===== config.mk =====
export PLATFORM = ihp-sg13g2
export DESIGN_NAME = mc_sync_fifo
export DESIGN_NICKNAME = d
export VERILOG_FILES = /design/src/rtl/mc_fifo_pkg.sv /design/src/rtl/mc_fifo_ram.sv /design/src/rtl/mc_sync_fifo.sv
export SDC_FILE = /design/constraint.sdc
export NUM_CORES = 1
export LEC_CHECK = 0
export BUFFER_PORTS_ARGS = -buffer_cell sg13g2_buf_2
export CORE_AREA = 18 18 395 398
export CTS_BUF_LIST = sg13g2_buf_16
export CTS_CLUSTER_SIZE = 6
export DETAILED_ROUTE_END_ITERATION = 8
export DIE_AREA = 0 0 413 416
export GPL_TIMING_DRIVEN = 1
export HOLD_SLACK_MARGIN = 0.02
export PLACE_DENSITY = 0.62
export SLEW_MARGIN = 5
export SYNTH_ARGS = -nofsm -noshare
export SYNTH_HDL_FRONTEND = slang
export SYNTH_SLANG_ARGS = --single-unit

===== constraint.sdc =====
create_clock -name clk -period 4.2 [get_ports clk]
set_clock_uncertainty 0.05 [all_clocks]
set_input_delay 0.84 -clock clk [delete_from_list [all_inputs] [get_ports clk]]
set_output_delay 0.84 -clock clk [all_outputs]
set_load 0.05 [all_outputs]

===== src/rtl/mc_fifo_pkg.sv =====
// mc_fifo_pkg: shared widths, default thresholds and helpers for the
// multi-channel synchronous FIFO (mc_sync_fifo and mc_fifo_ram).
// Optional stored parity is enabled by defining MC_FIFO_PARITY_EN.

package mc_fifo_pkg;

    // Default configuration; the top level takes these as parameter defaults.
    localparam int MC_DATA_WIDTH  = 8;
    localparam int MC_ADDR_WIDTH  = 4;
    localparam int MC_NUM_CH      = 4;
    localparam int MC_DEPTH       = 1 << MC_ADDR_WIDTH;
    localparam int MC_AFULL_LVL   = MC_DEPTH - 2;
    localparam int MC_AEMPTY_LVL  = 2;

    // Pointers carry one extra wrap bit so full and empty are distinguishable;
    // occupancy needs the same width to represent DEPTH itself.
    typedef logic [MC_ADDR_WIDTH:0] ptr_t;
    typedef logic [MC_ADDR_WIDTH:0] cnt_t;

    // Channel-select width; a single channel still needs a 1-bit port.
    function automatic int ch_w(input int n);
        return (n < 2) ? 1 : $clog2(n);
    endfunction

endpackage


===== src/rtl/mc_fifo_ram.sv =====
// mc_fifo_ram: simple dual-port storage shared by all channels.
// One synchronous write port, one registered read port, no reset on the
// array or the read register (contents are never cleared).

module mc_fifo_ram #(
    parameter int WIDTH = 8,
    parameter int AW    = 6
) (
    input  logic             clk,
    input  logic             we,
    input  logic [AW-1:0]    waddr,
    input  logic [WIDTH-1:0] wdata,
    input  logic             re,
    input  logic [AW-1:0]    raddr,
    output logic [WIDTH-1:0] rdata
);

    logic [WIDTH-1:0] mem [1 << AW];

    // Write port: store the word when the top level accepts a write.
    always_ff @(posedge clk) begin
        if (we) begin
            mem[waddr] <= wdata;
        end
    end

    // Read port: capture the addressed word on an accepted read.
    always_ff @(posedge clk) begin
        if (re) begin
            rdata <= mem[raddr];
        end
    end

endmodule


===== src/rtl/mc_sync_fifo.sv =====
// mc_sync_fifo: NUM_CH independent FIFOs of 2^ADDR_WIDTH entries sharing one
// storage array, single clock, asynchronous active-low reset.
// Define MC_FIFO_PARITY_EN to store an even-parity bit per word and report
// par_err on reads; otherwise par_err is tied low.
//
// Handshake: wr_en/rd_en are requests without a ready. A request is accepted
// only if the target channel's registered flag allows it (write: !full,
// read: !empty); a refused request has no side effect other than a one-cycle
// ovf/udf pulse after the edge. An accepted read returns its word on
// rd_data with rd_valid=1 for exactly one cycle after the accepting edge.

module mc_sync_fifo
    import mc_fifo_pkg::*;
#(
    parameter int DATA_WIDTH = MC_DATA_WIDTH,
    parameter int ADDR_WIDTH = MC_ADDR_WIDTH,
    parameter int NUM_CH     = MC_NUM_CH,
    parameter int AFULL_LVL  = (1 << ADDR_WIDTH) - 2,
    parameter int AEMPTY_LVL = MC_AEMPTY_LVL
) (
    input  logic                             clk,
    input  logic                             rst_n,
    input  logic                             wr_en,
    input  logic [ch_w(NUM_CH)-1:0]          wr_ch,
    input  logic [DATA_WIDTH-1:0]            wr_data,
    input  logic                             rd_en,
    input  logic [ch_w(NUM_CH)-1:0]          rd_ch,
    output logic [DATA_WIDTH-1:0]            rd_data,
    output logic                             rd_valid,
    output logic [NUM_CH-1:0]                full,
    output logic [NUM_CH-1:0]                empty,
    output logic [NUM_CH-1:0]                afull,
    output logic [NUM_CH-1:0]                aempty,
    output logic [NUM_CH*(ADDR_WIDTH+1)-1:0] count,
    output logic                             ovf,
    output logic                             udf,
    output logic                             par_err
);

    localparam int CH_W = ch_w(NUM_CH);
    localparam int PW   = ADDR_WIDTH + 1;
    localparam int RAW  = CH_W + ADDR_WIDTH;
`ifdef MC_FIFO_PARITY_EN
    localparam int MW   = DATA_WIDTH + 1;
`else
    localparam int MW   = DATA_WIDTH;
`endif

    localparam logic [PW-1:0] DEPTH_C  = PW'(1 << ADDR_WIDTH);
    localparam logic [PW-1:0] AFULL_C  = PW'(AFULL_LVL);
    localparam logic [PW-1:0] AEMPTY_C = PW'(AEMPTY_LVL);

    logic [PW-1:0] wptr_q [NUM_CH];
    logic [PW-1:0] rptr_q [NUM_CH];
    logic [PW-1:0] cnt_q  [NUM_CH];
    logic [PW-1:0] wptr_d [NUM_CH];
    logic [PW-1:0] rptr_d [NUM_CH];
    logic [PW-1:0] cnt_d  [NUM_CH];

    logic [NUM_CH-1:0] full_q, empty_q, afull_q, aempty_q;
    logic [NUM_CH-1:0] full_d, empty_d, afull_d, aempty_d;

    logic wr_acc, rd_acc;
    logic rd_valid_q, ovf_q, udf_q;

    logic [RAW-1:0] ram_waddr, ram_raddr;
    logic [MW-1:0]  ram_wdata, ram_rdata;

    // Accept decisions and next pointers/occupancy/flags from pre-cycle flags.
    always_comb begin
        wr_acc = wr_en && !full_q[wr_ch];
        rd_acc = rd_en && !empty_q[rd_ch];
        for (int c = 0; c < NUM_CH; c++) begin
            wptr_d[c] = wptr_q[c];
            rptr_d[c] = rptr_q[c];
            if (wr_acc && (wr_ch == CH_W'(c))) begin
                wptr_d[c] = wptr_q[c] + PW'(1);
            end
            if (rd_acc && (rd_ch == CH_W'(c))) begin
                rptr_d[c] = rptr_q[c] + PW'(1);
            end
            cnt_d[c]    = wptr_d[c] - rptr_d[c];
            full_d[c]   = (cnt_d[c] == DEPTH_C);
            empty_d[c]  = (cnt_d[c] == '0);
            afull_d[c]  = (cnt_d[c] >= AFULL_C);
            aempty_d[c] = (cnt_d[c] <= AEMPTY_C);
        end
    end

    // Pointer, occupancy and flag registers; reset flushes every channel.
    always_ff @(posedge clk or negedge rst_n) begin
        if (!rst_n) begin
            for (int c = 0; c < NUM_CH; c++) begin
                wptr_q[c] <= '0;
                rptr_q[c] <= '0;
                cnt_q[c]  <= '0;
            end
            full_q   <= '0;
            empty_q  <= '1;
            afull_q  <= '0;
            aempty_q <= '1;
        end else begin
            for (int c = 0; c < NUM_CH; c++) begin
                wptr_q[c] <= wptr_d[c];
                rptr_q[c] <= rptr_d[c];
                cnt_q[c]  <= cnt_d[c];
            end
            full_q   <= full_d;
            empty_q  <= empty_d;
            afull_q  <= afull_d;
            aempty_q <= aempty_d;
        end
    end

    // Read-valid and reject pulses, one cycle after the deciding edge.
    always_ff @(posedge clk or negedge rst_n) begin
        if (!rst_n) begin
            rd_valid_q <= 1'b0;
            ovf_q      <= 1'b0;
            udf_q      <= 1'b0;
        end else begin
            rd_valid_q <= rd_acc;
            ovf_q      <= wr_en && full_q[wr_ch];
            udf_q      <= rd_en && empty_q[rd_ch];
        end
    end

    // Physical address is {channel, low pointer bits}; a same-channel read and
    // write never collide because one of them is refused at full or empty.
    always_comb begin
        ram_waddr = {wr_ch, wptr_q[wr_ch][ADDR_WIDTH-1:0]};
        ram_raddr = {rd_ch, rptr_q[rd_ch][ADDR_WIDTH-1:0]};
`ifdef MC_FIFO_PARITY_EN
        ram_wdata = {^wr_data, wr_data};
`else
        ram_wdata = wr_data;
`endif
    end

    mc_fifo_ram #(
        .WIDTH (MW),
        .AW    (RAW)
    ) u_ram (
        .clk   (clk),
        .we    (wr_acc),
        .waddr (ram_waddr),
        .wdata (ram_wdata),
        .re    (rd_acc),
        .raddr (ram_raddr),
        .rdata (ram_rdata)
    );

    // The read register is not reset, so gating by rd_valid gives the 0 value
    // when idle and makes an asynchronous reset drop the payload at once.
    assign rd_valid = rd_valid_q;
    assign rd_data  = rd_valid_q ? ram_rdata[DATA_WIDTH-1:0] : '0;
    assign ovf      = ovf_q;
    assign udf      = udf_q;
    assign full     = full_q;
    assign empty    = empty_q;
    assign afull    = afull_q;
    assign aempty   = aempty_q;

`ifdef MC_FIFO_PARITY_EN
    assign par_err = rd_valid_q && ((^ram_rdata[DATA_WIDTH-1:0]) != ram_rdata[DATA_WIDTH]);
`else
    assign par_err = 1'b0;
`endif

    for (genvar g = 0; g < NUM_CH; g++) begin : g_count
        assign count[g*PW +: PW] = cnt_q[g];
    end

endmodule


==> results of run 1 <==
==> worst max-delay path: stages <==
cell             delay [ns]
sg13g2_buf_2           0.13
sg13g2_buf_1           0.24
sg13g2_inv_1           0.25
sg13g2_a21oi_1         0.55
sg13g2_a21oi_1         0.46
sg13g2_nor2_1          0.32
sg13g2_buf_1           0.23
sg13g2_a221oi_1        0.12
sg13g2_a221oi_1        0.31
sg13g2_nand3_1         0.30
sg13g2_o21ai_1         0.10
sg13g2_a21oi_1         0.06
==> cell type report <==
type / instances / share of cell area
clock inverters: 1 / 0.0000878
inverters: 57 / 0.00500
clock buffers: 129 / 0.0944
repair buffers: 294 / 0.0364
tie cells: 521 / 0.0610
flip-flops and latches: 599 / 0.473
multi-input cells: 1289 / 0.330
==> sequential cells by signal, indices dropped and copies added, names as in the netlist <==
register and count:
u_ram.mem 512, count 20, rptr_q 20, wptr_q 20
u_ram.rdata 8, aempty 4, afull 4, empty 4
full 4, ovf 1, rd_valid 1, udf 1
==> synth_stat cells (3+ instances only) <==
library cell,count
sg13g2_or2_1,18
sg13g2_buf_1,174
sg13g2_buf_2,57
sg13g2_xor2_1,21
sg13g2_a22oi_1,39
sg13g2_a221oi_1,25
sg13g2_nand3_1,27
sg13g2_buf_4,7
sg13g2_and2_1,28
sg13g2_nor4_2,3
sg13g2_and3_1,3
sg13g2_inv_1,57
sg13g2_dfrbpq_1,599
sg13g2_mux4_1,113
sg13g2_nand2b_1,43
sg13g2_a21o_1,14
sg13g2_nor3_1,17
sg13g2_xnor2_1,49
sg13g2_and4_1,6
sg13g2_nand2_1,64
sg13g2_o21ai_1,74
sg13g2_nor2b_1,13
sg13g2_a21oi_1,57
sg13g2_nand3b_1,5
sg13g2_nor2_1,100
sg13g2_nand4_1,8
sg13g2_nor4_1,5
sg13g2_buf_8,5
sg13g2_mux2_1,547
==> how the worst max path moves through the flow <==
| stage | start | depth (start not counted) | end | slack, ns |
|---|---|---|---|---|
| 6_report | rd_ch[0] | 12 | u_ram.rdata[4] | 0.47 |
| 3_3_place_gp | rd_ch[0] | 12 | u_ram.rdata[0] | 0.18 |
| 2_1_floorplan | rd_ch[0] | 10 | u_ram.rdata[5] | 1.71 |
| 4_1_cts | rd_ch[0] | 12 | u_ram.rdata[0] | 0.64 |
| 5_1_grt | rd_ch[0] | 12 | u_ram.rdata[0] | 0.34 |
| 3_5_place_dp | rd_ch[0] | 12 | u_ram.rdata[0] | 0.22 |
==> metal layers <==
metal   share of wire  up-vias  global-route usage
Metal1              -     9246                   -
Metal2           0.49     8703               0.186
Metal3           0.48      384               0.141
Metal4          0.029       12             0.00203
Metal5         0.0012        -                   0
==> report_power, final <==
group	internal, mW	switching [mW]
Clock	4.44	1.94
Sequential	10.7	0.796
Combinational	3.04	2.96
Total	18.1	5.69
==> cells by family after synthesis <==
kind of cell	Yosys count
and+or+nand+nor	348
buffers and inverters	302
xor gates and xnor gates	70
DFF	599
muxes	660
other	2
AOI/OAI and AO/OA	211
==> through the flow <==
step | utilization | power [mW] | hold slack [ns] | std cells
2_1_floorplan | - | 15.8 | 0.220 | 2711
3_3_place_gp | 0.395 | 17.3 | 0.230 | 2760
3_5_place_dp | 0.395 | 17.5 | 0.234 | 2760
4_1_cts | 0.436 | 23.9 | 0.241 | 2890
5_1_grt | 0.436 | 24.7 | 0.249 | 2890
6_report | 0.436 | 23.8 | 0.239 | 2890
==> impl_metrics.env, run 1 <==
export IMPL_synth_main_ff_cell="sg13g2_dfrbpq_1"
export IMPL_overall_fraction_of_global_route_tracks_in_use=0.0810
export IMPL_drv_fanout=1
export IMPL_outcome="complete, but fails checks"
export IMPL_maximum_number_of_pins_on_one_net_before_global_route_repair=17
export IMPL_max_clock_path_buffers=3
export IMPL_ant_nets=0
export IMPL_placementRows=100
export IMPL_critical_path_max_fanout=8
export IMPL_mapped_avg_cell_area_um2=23.8
export IMPL_post_route_cells_drive_above_1_share=0.0723
export IMPL_num_tap_cells=0
export IMPL_dp_hpwl_um=82400
export IMPL_first_pass_iters=5
export IMPL_post_drt_wl_per_cell_um=37.3
export IMPL_p_leak_nw=5440
export IMPL_viasPerCell=6.35
export IMPL_cts_resized=0
export IMPL_floorplan_die_area_mm2=0.172
export IMPL_sequential_cell_area_mm2=0.0293
export IMPL_routed_wl_metal3_um=51500
export IMPL_vias=18345
export IMPL_synth_cells=2192
export IMPL_rr_endpoint="u_ram.rdata[4]"
export IMPL_cts_setup_buffers=0
export IMPL_report_final_slew_viol_count=0
export IMPL_rsz0062_at_grt="false"
export IMPL_timing_final_ws_setup_ns=0.466
export IMPL_cts_buffers_inserted=117
export IMPL_yosys_mux_area_fraction=0.273
export IMPL_worst_skew_pair_late_latency_ns=0.35
export IMPL_worst_ir_drop_vdd_v=0.0116
export IMPL_dpl_cell_area_mm2=0.0561
export IMPL_first_global_vias=19717
export IMPL_synth_ff_latch_count=599
export IMPL_htree_levels=4
export IMPL_wirelength_metal2_um=53200
export IMPL_die_height_um=416
export IMPL_min_period_ns=3.73
export IMPL_n_antenna_cell=0
export IMPL_synth_xor_area_frac=0.0195
export IMPL_grt_overflow_total=0
export IMPL_total_drc_errors_in_the_routed_layout=0
export IMPL_power_density_mw_per_mm2=384
export IMPL_layout_cells_most_common="sg13g2_dfrbpq_1"
export IMPL_yosys_area_share_simple=0.0578
export IMPL_worstPathRequired_ns=4.38
export IMPL_hold_viol_final=0
export IMPL_cts_hold_repair_buffers=0
export IMPL_root_buffer_selected_by_cts="sg13g2_buf_16"
export IMPL_dominant_combinational_cell_family_by_area_after_synthesis="multiplexers"
export IMPL_dr_first_iter_drc_count=867
export IMPL_worstSetupEndpointType="flop"
export IMPL_detailedPlace_worstSlack_ns=0.217
export IMPL_hold_start="wptr_q[9]"
export IMPL_grt_antenna_before_repair=0
export IMPL_io_pins=64
export IMPL_clkSlewWorstSetupHoldPaths_ns=0.02
export IMPL_post_synth_top_area_cell="sg13g2_dfrbpq_1"
export IMPL_tns_ns=0
export IMPL_post_route_period_util=0.889
export IMPL_final_layout_net_count=2895
export IMPL_path_type_of_the_worst_setup_path="input pin to flop"
export IMPL_n_fill_cell=8046
export IMPL_most_common_layout_cells="599 x sg13g2_dfrbpq_1, 547 x sg13g2_mux2_1, 520 x sg13g2_tiehi"
export IMPL_synthToLayoutAreaGrowth_pct=18.8
export IMPL_holdCritPathClass="flop to flop"
export IMPL_yosys_area_top_type_share=0.562
export IMPL_multiInputGateArea_mm2=0.0204
export IMPL_grt_first_pass_wirelength_um=158000
export IMPL_worst_r2r_setup_slack_ns=1.29
export IMPL_slew_limit_headroom=0.653
export IMPL_synth_compound_area_frac=0.0418
export IMPL_metal4WireLength_um=3080
export IMPL_sort_of_element_at_the_start_of_the_critical_path="input pin"
export IMPL_ff2ff_path_depth=10
export IMPL_whs_endpoint="wptr_q[9]"
export IMPL_synth_lib_cells_used_distinct=39
export IMPL_die_w_um=413
export IMPL_min_delay_path_depth=1
export IMPL_place_congestion=0.495
export IMPL_rr_startpoint="rptr_q[11]"
export IMPL_cell_area_after_technology_mapping_mm2=0.0522
export IMPL_maxClockFrequency_mhz=268
export IMPL_drv_cap=0
export IMPL_synth_top_cells_by_area="sg13g2_dfrbpq_1 56%, sg13g2_mux2_1 19%, sg13g2_mux4_1 8.2%, sg13g2_buf_1 2.4%, sg13g2_nor2_1 1.4%"
export IMPL_sequential_share_of_the_synthesized_area=0.562
export IMPL_synth_warn=1
export IMPL_clock_sink_count=599
export IMPL_setup_violations=0
export IMPL_initial_utilization=0.367
export IMPL_transition_time_at_the_pin_with_the_least_slew_margin_ns=0.871
export IMPL_port_buffers=62
export IMPL_design_core_area_mm2=0.142
export IMPL_detail_route_wirelength_um=108000
export IMPL_cts_tree="built"
export IMPL_failing_checks="fanout limit"
export IMPL_worstPathArrival_ns=3.91
export IMPL_post_route_cell_area_mm2=0.0620
No activity file was read; power rests on OpenSTA's default activity.
==> run 2, diff against run 1 <==
- MAX_ROUTING_LAYER: default -> Metal4
==> impl_metrics.env, run 2 (synthesis gave the netlist of run 1 again) <==
export IMPL_maximum_number_of_pins_on_one_net_before_global_route_repair=17
export IMPL_internal_power_mw=18.1
export IMPL_critical_path_slowest_cell="sg13g2_a21oi_1"
export IMPL_port_buffers=62
export IMPL_n_fill_cell=8046
export IMPL_sort_of_element_at_the_start_of_the_critical_path="input pin"
export IMPL_grt_antenna_before_repair=0
export IMPL_worstPathRequired_ns=4.38
export IMPL_cpMostUsedCell="sg13g2_a21oi_1"
export IMPL_cts_setup_buffers=0
export IMPL_cts_tree="built"
export IMPL_dr_first_iter_drc_count=836
export IMPL_n_antenna_cell=0
export IMPL_dp_hpwl_um=82400
export IMPL_first_pass_iters=5
export IMPL_final_cells=2890
export IMPL_viasPerCell=6.33
export IMPL_cts_resized=0
export IMPL_power_density_mw_per_mm2=385
export IMPL_outcome="complete, but fails checks"
export IMPL_first_global_vias=19807
export IMPL_placementRows=100
export IMPL_power_spent_charging_and_discharging_nets_mw=5.70
export IMPL_critical_path_cell_chain="buf_2 -> buf_1 -> inv_1 -> a21oi_1 -> a21oi_1 -> nor2_1 -> buf_1 -> a221oi_1 -> a221oi_1 -> nand3_1 -> o21ai_1 -> a21oi_1"
export IMPL_detail_route_wirelength_um=108000
export IMPL_total_placed_cells_including_tap_cells=2760
export IMPL_dpl_cell_area_mm2=0.0561
export IMPL_die_w_um=413
export IMPL_cpLargestDelayFamily="compound AO/OA/AOI/OAI gates"
export IMPL_worstSetupEndpointType="flop"
export IMPL_num_tap_cells=0
export IMPL_clock_power_share=0.268
export IMPL_fin_hold_ws_ns=0.239
export IMPL_die_height_um=416
export IMPL_detailedPlace_worstSlack_ns=0.217
export IMPL_report_final_slew_viol_count=0
export IMPL_post_drt_wl_per_cell_um=37.4
export IMPL_hold_viol_final=0
export IMPL_design_core_area_mm2=0.142
export IMPL_synthToLayoutAreaGrowth_pct=18.8
export IMPL_critical_path_max_fanout=8
export IMPL_p_leak_nw=5440
export IMPL_overall_fraction_of_global_route_tracks_in_use=0.112
export IMPL_p_comb_frac=0.252
export IMPL_clock_sink_count=599
export IMPL_post_route_period_util=0.891
export IMPL_total_drc_errors_in_the_routed_layout=0
export IMPL_floorplan_die_area_mm2=0.172
export IMPL_cts_buffers_inserted=117
export IMPL_drv_fanout=1
export IMPL_ant_nets=0
export IMPL_design_power_total_mw=23.8
export IMPL_power_share_switching=0.239
export IMPL_max_clock_path_buffers=3
export IMPL_crit_path_max_incr_delay_ns=0.51
export IMPL_htree_levels=4
export IMPL_timing_final_ws_setup_ns=0.457
export IMPL_largest_register_ffs=512
export IMPL_post_route_cells_drive_above_1_share=0.0723
export IMPL_slew_limit_headroom=0.660
export IMPL_maxClockFrequency_mhz=267
export IMPL_holdCritPathClass="flop to flop"
export IMPL_worst_skew_pair_late_latency_ns=0.35
export IMPL_register_with_the_most_flip_flops="u_ram.mem"
export IMPL_grt_first_pass_wirelength_um=158000
export IMPL_tns_ns=0
export IMPL_failing_checks="fanout limit"
export IMPL_min_period_ns=3.74
export IMPL_grt_overflow_total=0
export IMPL_initial_utilization=0.367
export IMPL_final_core_util=0.436
export IMPL_setup_violations=0
export IMPL_transition_time_at_the_pin_with_the_least_slew_margin_ns=0.853
export IMPL_cts_hold_repair_buffers=0
export IMPL_io_pins=64
export IMPL_vias=18308
export IMPL_pwr_share_seq=0.480
export IMPL_clkSlewWorstSetupHoldPaths_ns=0.02
export IMPL_post_route_cell_area_mm2=0.0620
export IMPL_root_buffer_selected_by_cts="sg13g2_buf_16"
export IMPL_drv_cap=0
export IMPL_worst_ir_drop_vdd_v=0.0116
export IMPL_place_congestion=0.611
export IMPL_rsz0062_at_grt="false"
export IMPL_most_common_layout_cells="599 x sg13g2_dfrbpq_1, 547 x sg13g2_mux2_1, 520 x sg13g2_tiehi"
export IMPL_layout_cells_most_common="sg13g2_dfrbpq_1"
export IMPL_final_layout_net_count=2895
export IMPL_worstPathArrival_ns=3.92
export IMPL_path_type_of_the_worst_setup_path="input pin to flop"
export IMPL_critical_path_buf_inv_count=4
## run 2: cell counts in the layout (fill, tap and decap cells not counted)
No cell type changed its count.
## run 2: final cells by class
type | instances | area [um2] | area share
flip-flops and latches | 599 | 29300 | 0.473
multi-input cells | 1289 | 20400 | 0.330
inverters | 57 | 310 | 0.00500
clock inverters | 1 | 5.44 | 0.0000878
repair buffers | 294 | 2260 | 0.0364
tie cells | 521 | 3780 | 0.0610
clock buffers | 129 | 5850 | 0.0944
## run 2: power by group through the flow
stage	sequential [mW]	clock, mW	combinational, mW
3_5_place_dp	11.5	0	5.96
6_report	11.5	6.38	6.01
4_1_cts	11.5	6.42	6.00
2_1_floorplan	11.3	0	4.47
3_3_place_gp	11.5	0	5.89
5_1_grt	11.6	6.64	6.44
## run 2: worst register-to-register path, stage by stage, from the launching register on
cell and delay [ns]:
sg13g2_dfrbpq_1 0.22, sg13g2_a21o_1 0.14, sg13g2_a21oi_1 0.45, sg13g2_a21oi_1 0.45, sg13g2_nor2_1 0.32, sg13g2_buf_1 0.26
sg13g2_a221oi_1 0.15, sg13g2_a221oi_1 0.39, sg13g2_nand3_1 0.26, sg13g2_o21ai_1 0.09, sg13g2_a21oi_1 0.05
## run 2: path summary, 6_finish.rpt
kind                            startpoint        endpoint  slack (ns)  cells past startpoint
worst max-delay path              rd_ch[0]  u_ram.rdata[0]        0.46                     12
max in group asynchronous            rst_n       rptr_q[9]        2.53                      5
worst max register to register  rptr_q[11]  u_ram.rdata[0]        1.26                     10
min in group asynchronous            rst_n       rptr_q[4]        0.64                      1
worst min-delay path             wptr_q[9]       wptr_q[9]        0.24                      1
worst min register to register   wptr_q[9]       wptr_q[9]        0.24                      1
## run 2: per-layer routing
metal | up-vias | wire (um) | share of wire | track usage
Metal1 | 9231 | - | - | -
Metal4 | 0 | 2960 | 0.027 | 0.00284
Metal3 | 367 | 51700 | 0.48 | 0.141
Metal5 | - | 0 | 0 | -
Metal2 | 8710 | 53300 | 0.49 | 0.185
==> run 3, diff against run 2 <==
- ABC_AREA: default -> 1
- CORE_AREA: 18 18 395 398 -> 18 18 402 405
- DIE_AREA: 0 0 413 416 -> 0 0 420 423
==> impl_metrics.env, run 3 <==
export IMPL_outcome="complete, but fails checks"
export IMPL_failing_checks="fanout limit"
export IMPL_worst_skew_pair_late_latency_ns=0.37
export IMPL_n_antenna_cell=0
export IMPL_grt_first_pass_wirelength_um=174000
export IMPL_post_route_period_util=0.745
export IMPL_first_global_vias=25112
export IMPL_post_route_cell_area_mm2=0.0643
export IMPL_synth_top_cells_by_area="sg13g2_dfrbpq_1 54%, sg13g2_o21ai_1 11%, sg13g2_nand2_1 11%, sg13g2_nand3_1 4.2%, sg13g2_a21oi_1 3.4%"
export IMPL_power_density_mw_per_mm2=369
export IMPL_clock_sink_count=599
export IMPL_hold_viol_final=0
export IMPL_tns_ns=0
export IMPL_worstSetupEndpointType="flop"
export IMPL_sequential_share_of_the_synthesized_area=0.543
export IMPL_cts_buffers_inserted=117
export IMPL_dp_hpwl_um=88000
export IMPL_setup_violations=0
export IMPL_holdCritPathClass="flop to flop"
export IMPL_critPathLaunch="rd_ch[0]"
export IMPL_worst_ir_drop_vdd_v=0.00832
export IMPL_synth_top_cells_by_count="811 x sg13g2_nand2_1, 681 x sg13g2_o21ai_1, 599 x sg13g2_dfrbpq_1"
export IMPL_maxClockFrequency_mhz=320
export IMPL_path_type_of_the_worst_setup_path="input pin to flop"
export IMPL_post_drt_wl_per_cell_um=26.5
export IMPL_largest_register_ffs=512
export IMPL_detail_route_wirelength_um=115000
export IMPL_hold_start="u_ram.mem[13][2]"
export IMPL_die_height_um=423
export IMPL_cts_setup_buffers=0
export IMPL_post_synth_top_area_cell="sg13g2_dfrbpq_1"
export IMPL_mapped_avg_cell_area_um2=15.3
export IMPL_ff2ff_path_depth=14
export IMPL_min_period_ns=3.13
export IMPL_register_with_the_most_flip_flops="u_ram.mem"
export IMPL_place_congestion=0.573
export IMPL_initial_utilization=0.365
export IMPL_grt_overflow_total=0
export IMPL_drv_cap=0
export IMPL_sort_of_element_at_the_start_of_the_critical_path="input pin"
export IMPL_die_w_um=420
export IMPL_dpl_cell_area_mm2=0.0585
export IMPL_maximum_number_of_pins_on_one_net_before_global_route_repair=17
export IMPL_slew_limit_headroom=0.705
export IMPL_design_core_area_mm2=0.148
export IMPL_overall_fraction_of_global_route_tracks_in_use=0.115
export IMPL_synth_main_ff_cell="sg13g2_dfrbpq_1"
export IMPL_max_clock_path_buffers=3
export IMPL_layout_cells_most_common="sg13g2_nand2_1"
export IMPL_total_drc_errors_in_the_routed_layout=0
export IMPL_drv_fanout=1
export IMPL_rr_endpoint="u_ram.rdata[6]"
export IMPL_root_buffer_selected_by_cts="sg13g2_buf_16"
export IMPL_viasPerCell=5.71
export IMPL_synth_ff_latch_count=599
export IMPL_cell_area_after_technology_mapping_mm2=0.0540
export IMPL_rr_startpoint="rptr_q[1]"
export IMPL_cts_tree="built"
export IMPL_p_leak_nw=5550
export IMPL_floorplan_die_area_mm2=0.178
export IMPL_report_final_slew_viol_count=0
export IMPL_grt_antenna_before_repair=0
export IMPL_synthMostInstantiatedCell="sg13g2_nand2_1"
export IMPL_synthToLayoutAreaGrowth_pct=19.1
export IMPL_placementRows=102
export IMPL_htree_levels=4
export IMPL_num_tap_cells=0
export IMPL_io_pins=64
export IMPL_crit_end="u_ram.rdata[6]"
export IMPL_yosys_area_top_type_share=0.543
export IMPL_design_power_total_mw=23.7
export IMPL_synth_cells=3537
export IMPL_dr_first_iter_drc_count=1057
export IMPL_rsz0062_at_grt="false"
export IMPL_cts_hold_repair_buffers=0
export IMPL_port_buffers=62
export IMPL_synth_warn=1
export IMPL_clkSlewWorstSetupHoldPaths_ns=0.02
export IMPL_critical_path_max_fanout=8
export IMPL_transition_time_at_the_pin_with_the_least_slew_margin_ns=0.740
export IMPL_final_layout_net_count=4337
export IMPL_cts_resized=0
export IMPL_vias=24752
export IMPL_worstPathRequired_ns=4.37
export IMPL_most_common_layout_cells="811 x sg13g2_nand2_1, 681 x sg13g2_o21ai_1, 599 x sg13g2_dfrbpq_1"
export IMPL_ant_nets=0
export IMPL_worst_r2r_setup_slack_ns=1.66
export IMPL_post_route_cells_drive_above_1_share=0.0656
export IMPL_first_pass_iters=5
export IMPL_worstPathArrival_ns=3.30
export IMPL_synth_lib_cells_used_distinct=32
[run 3: changes by cell type after synthesis, sizes merged, moves of 28 or more]
cell,previous run,this run
a21oi,59,205
a22oi,39,3
buf,245,331
inv,57,250
mux2,547,0
mux4,113,0
nand2,65,843
nand2b,44,150
nand3,27,250
nor2b,14,42
o21ai,74,681
[run 3: cell type report]
cell class / count / area (um2)
multi-input cells: 2355 / 20300
inverters: 250 / 1400
clock inverters: 1 / 5.44
clock buffers: 129 / 5850
tie cells: 521 / 3780
flip-flops and latches: 599 / 29300
fillers: 9029 / 83600
repair buffers: 477 / 3670
[run 3: critical path: stages]
cell and delay [ns]:
sg13g2_buf_2 0.10, sg13g2_inv_1 0.08, sg13g2_nor2_1 0.12, sg13g2_a221oi_1 0.60, sg13g2_buf_1 0.30, sg13g2_buf_1 0.24, sg13g2_buf_1 0.22, sg13g2_buf_1 0.20
sg13g2_nand3_1 0.11, sg13g2_nand2_1 0.05, sg13g2_nor2_1 0.10, sg13g2_a21oi_1 0.11, sg13g2_nand3_1 0.12, sg13g2_nand3_1 0.06, sg13g2_nand2_1 0.05
[run 3: power breakdown]
part           internal [mW]  total (mW)  switching [mW]
Clock                   4.44        6.41            1.96
Combinational           2.06        5.62            3.56
Sequential              10.9        11.7           0.773
[run 3: kinds of logic after synthesis]
| group | after synthesis | share of synthesized area |
|---|---|---|
| flops | 599 | 0.543 |
| buf+inv | 581 | 0.0814 |
| xor+xnor | 53 | 0.0142 |
| other cells | 2 | 0.000269 |
| simple gates | 1408 | 0.210 |
| compound gates | 894 | 0.151 |
[run 3: worst min path at each step]
stage                                   to  slack, ns  cells past startpoint
after global placement     u_ram.mem[6][6]       0.22                      2
final                     u_ram.mem[13][2]       0.23                      2
after global routing      u_ram.mem[48][5]       0.24                      2
after detailed placement  u_ram.mem[34][7]       0.23                      2
after floorplan            u_ram.mem[0][0]       0.22                      2
after CTS                 u_ram.mem[34][7]       0.24                      2
[run 3: metal layers]
metal / vias to the layer above / global-route usage / wire [um] / share of wire
Metal3: 434 / 0.147 / 54700 / 0.48
Metal4: 0 / 0.000260 / 2790 / 0.024
Metal1: 12997 / - / - / -
Metal2: 11321 / 0.189 / 57100 / 0.50
Metal5: - / - / 0 / 0
[run 3: stage by stage]
| step | hold slack, ns | instances | utilization | worst slack, ns |
|---|---|---|---|---|
| after CTS | 0.237 | 4332 | 0.435 | 1.09 |
| after global placement | 0.225 | 4202 | 0.395 | 0.710 |
| after floorplan | 0.216 | 4056 | - | 1.89 |
| after global routing | 0.243 | 4332 | 0.435 | 0.942 |
| after detailed placement | 0.229 | 4202 | 0.395 | 0.709 |
| final | 0.234 | 4332 | 0.435 | 1.07 |
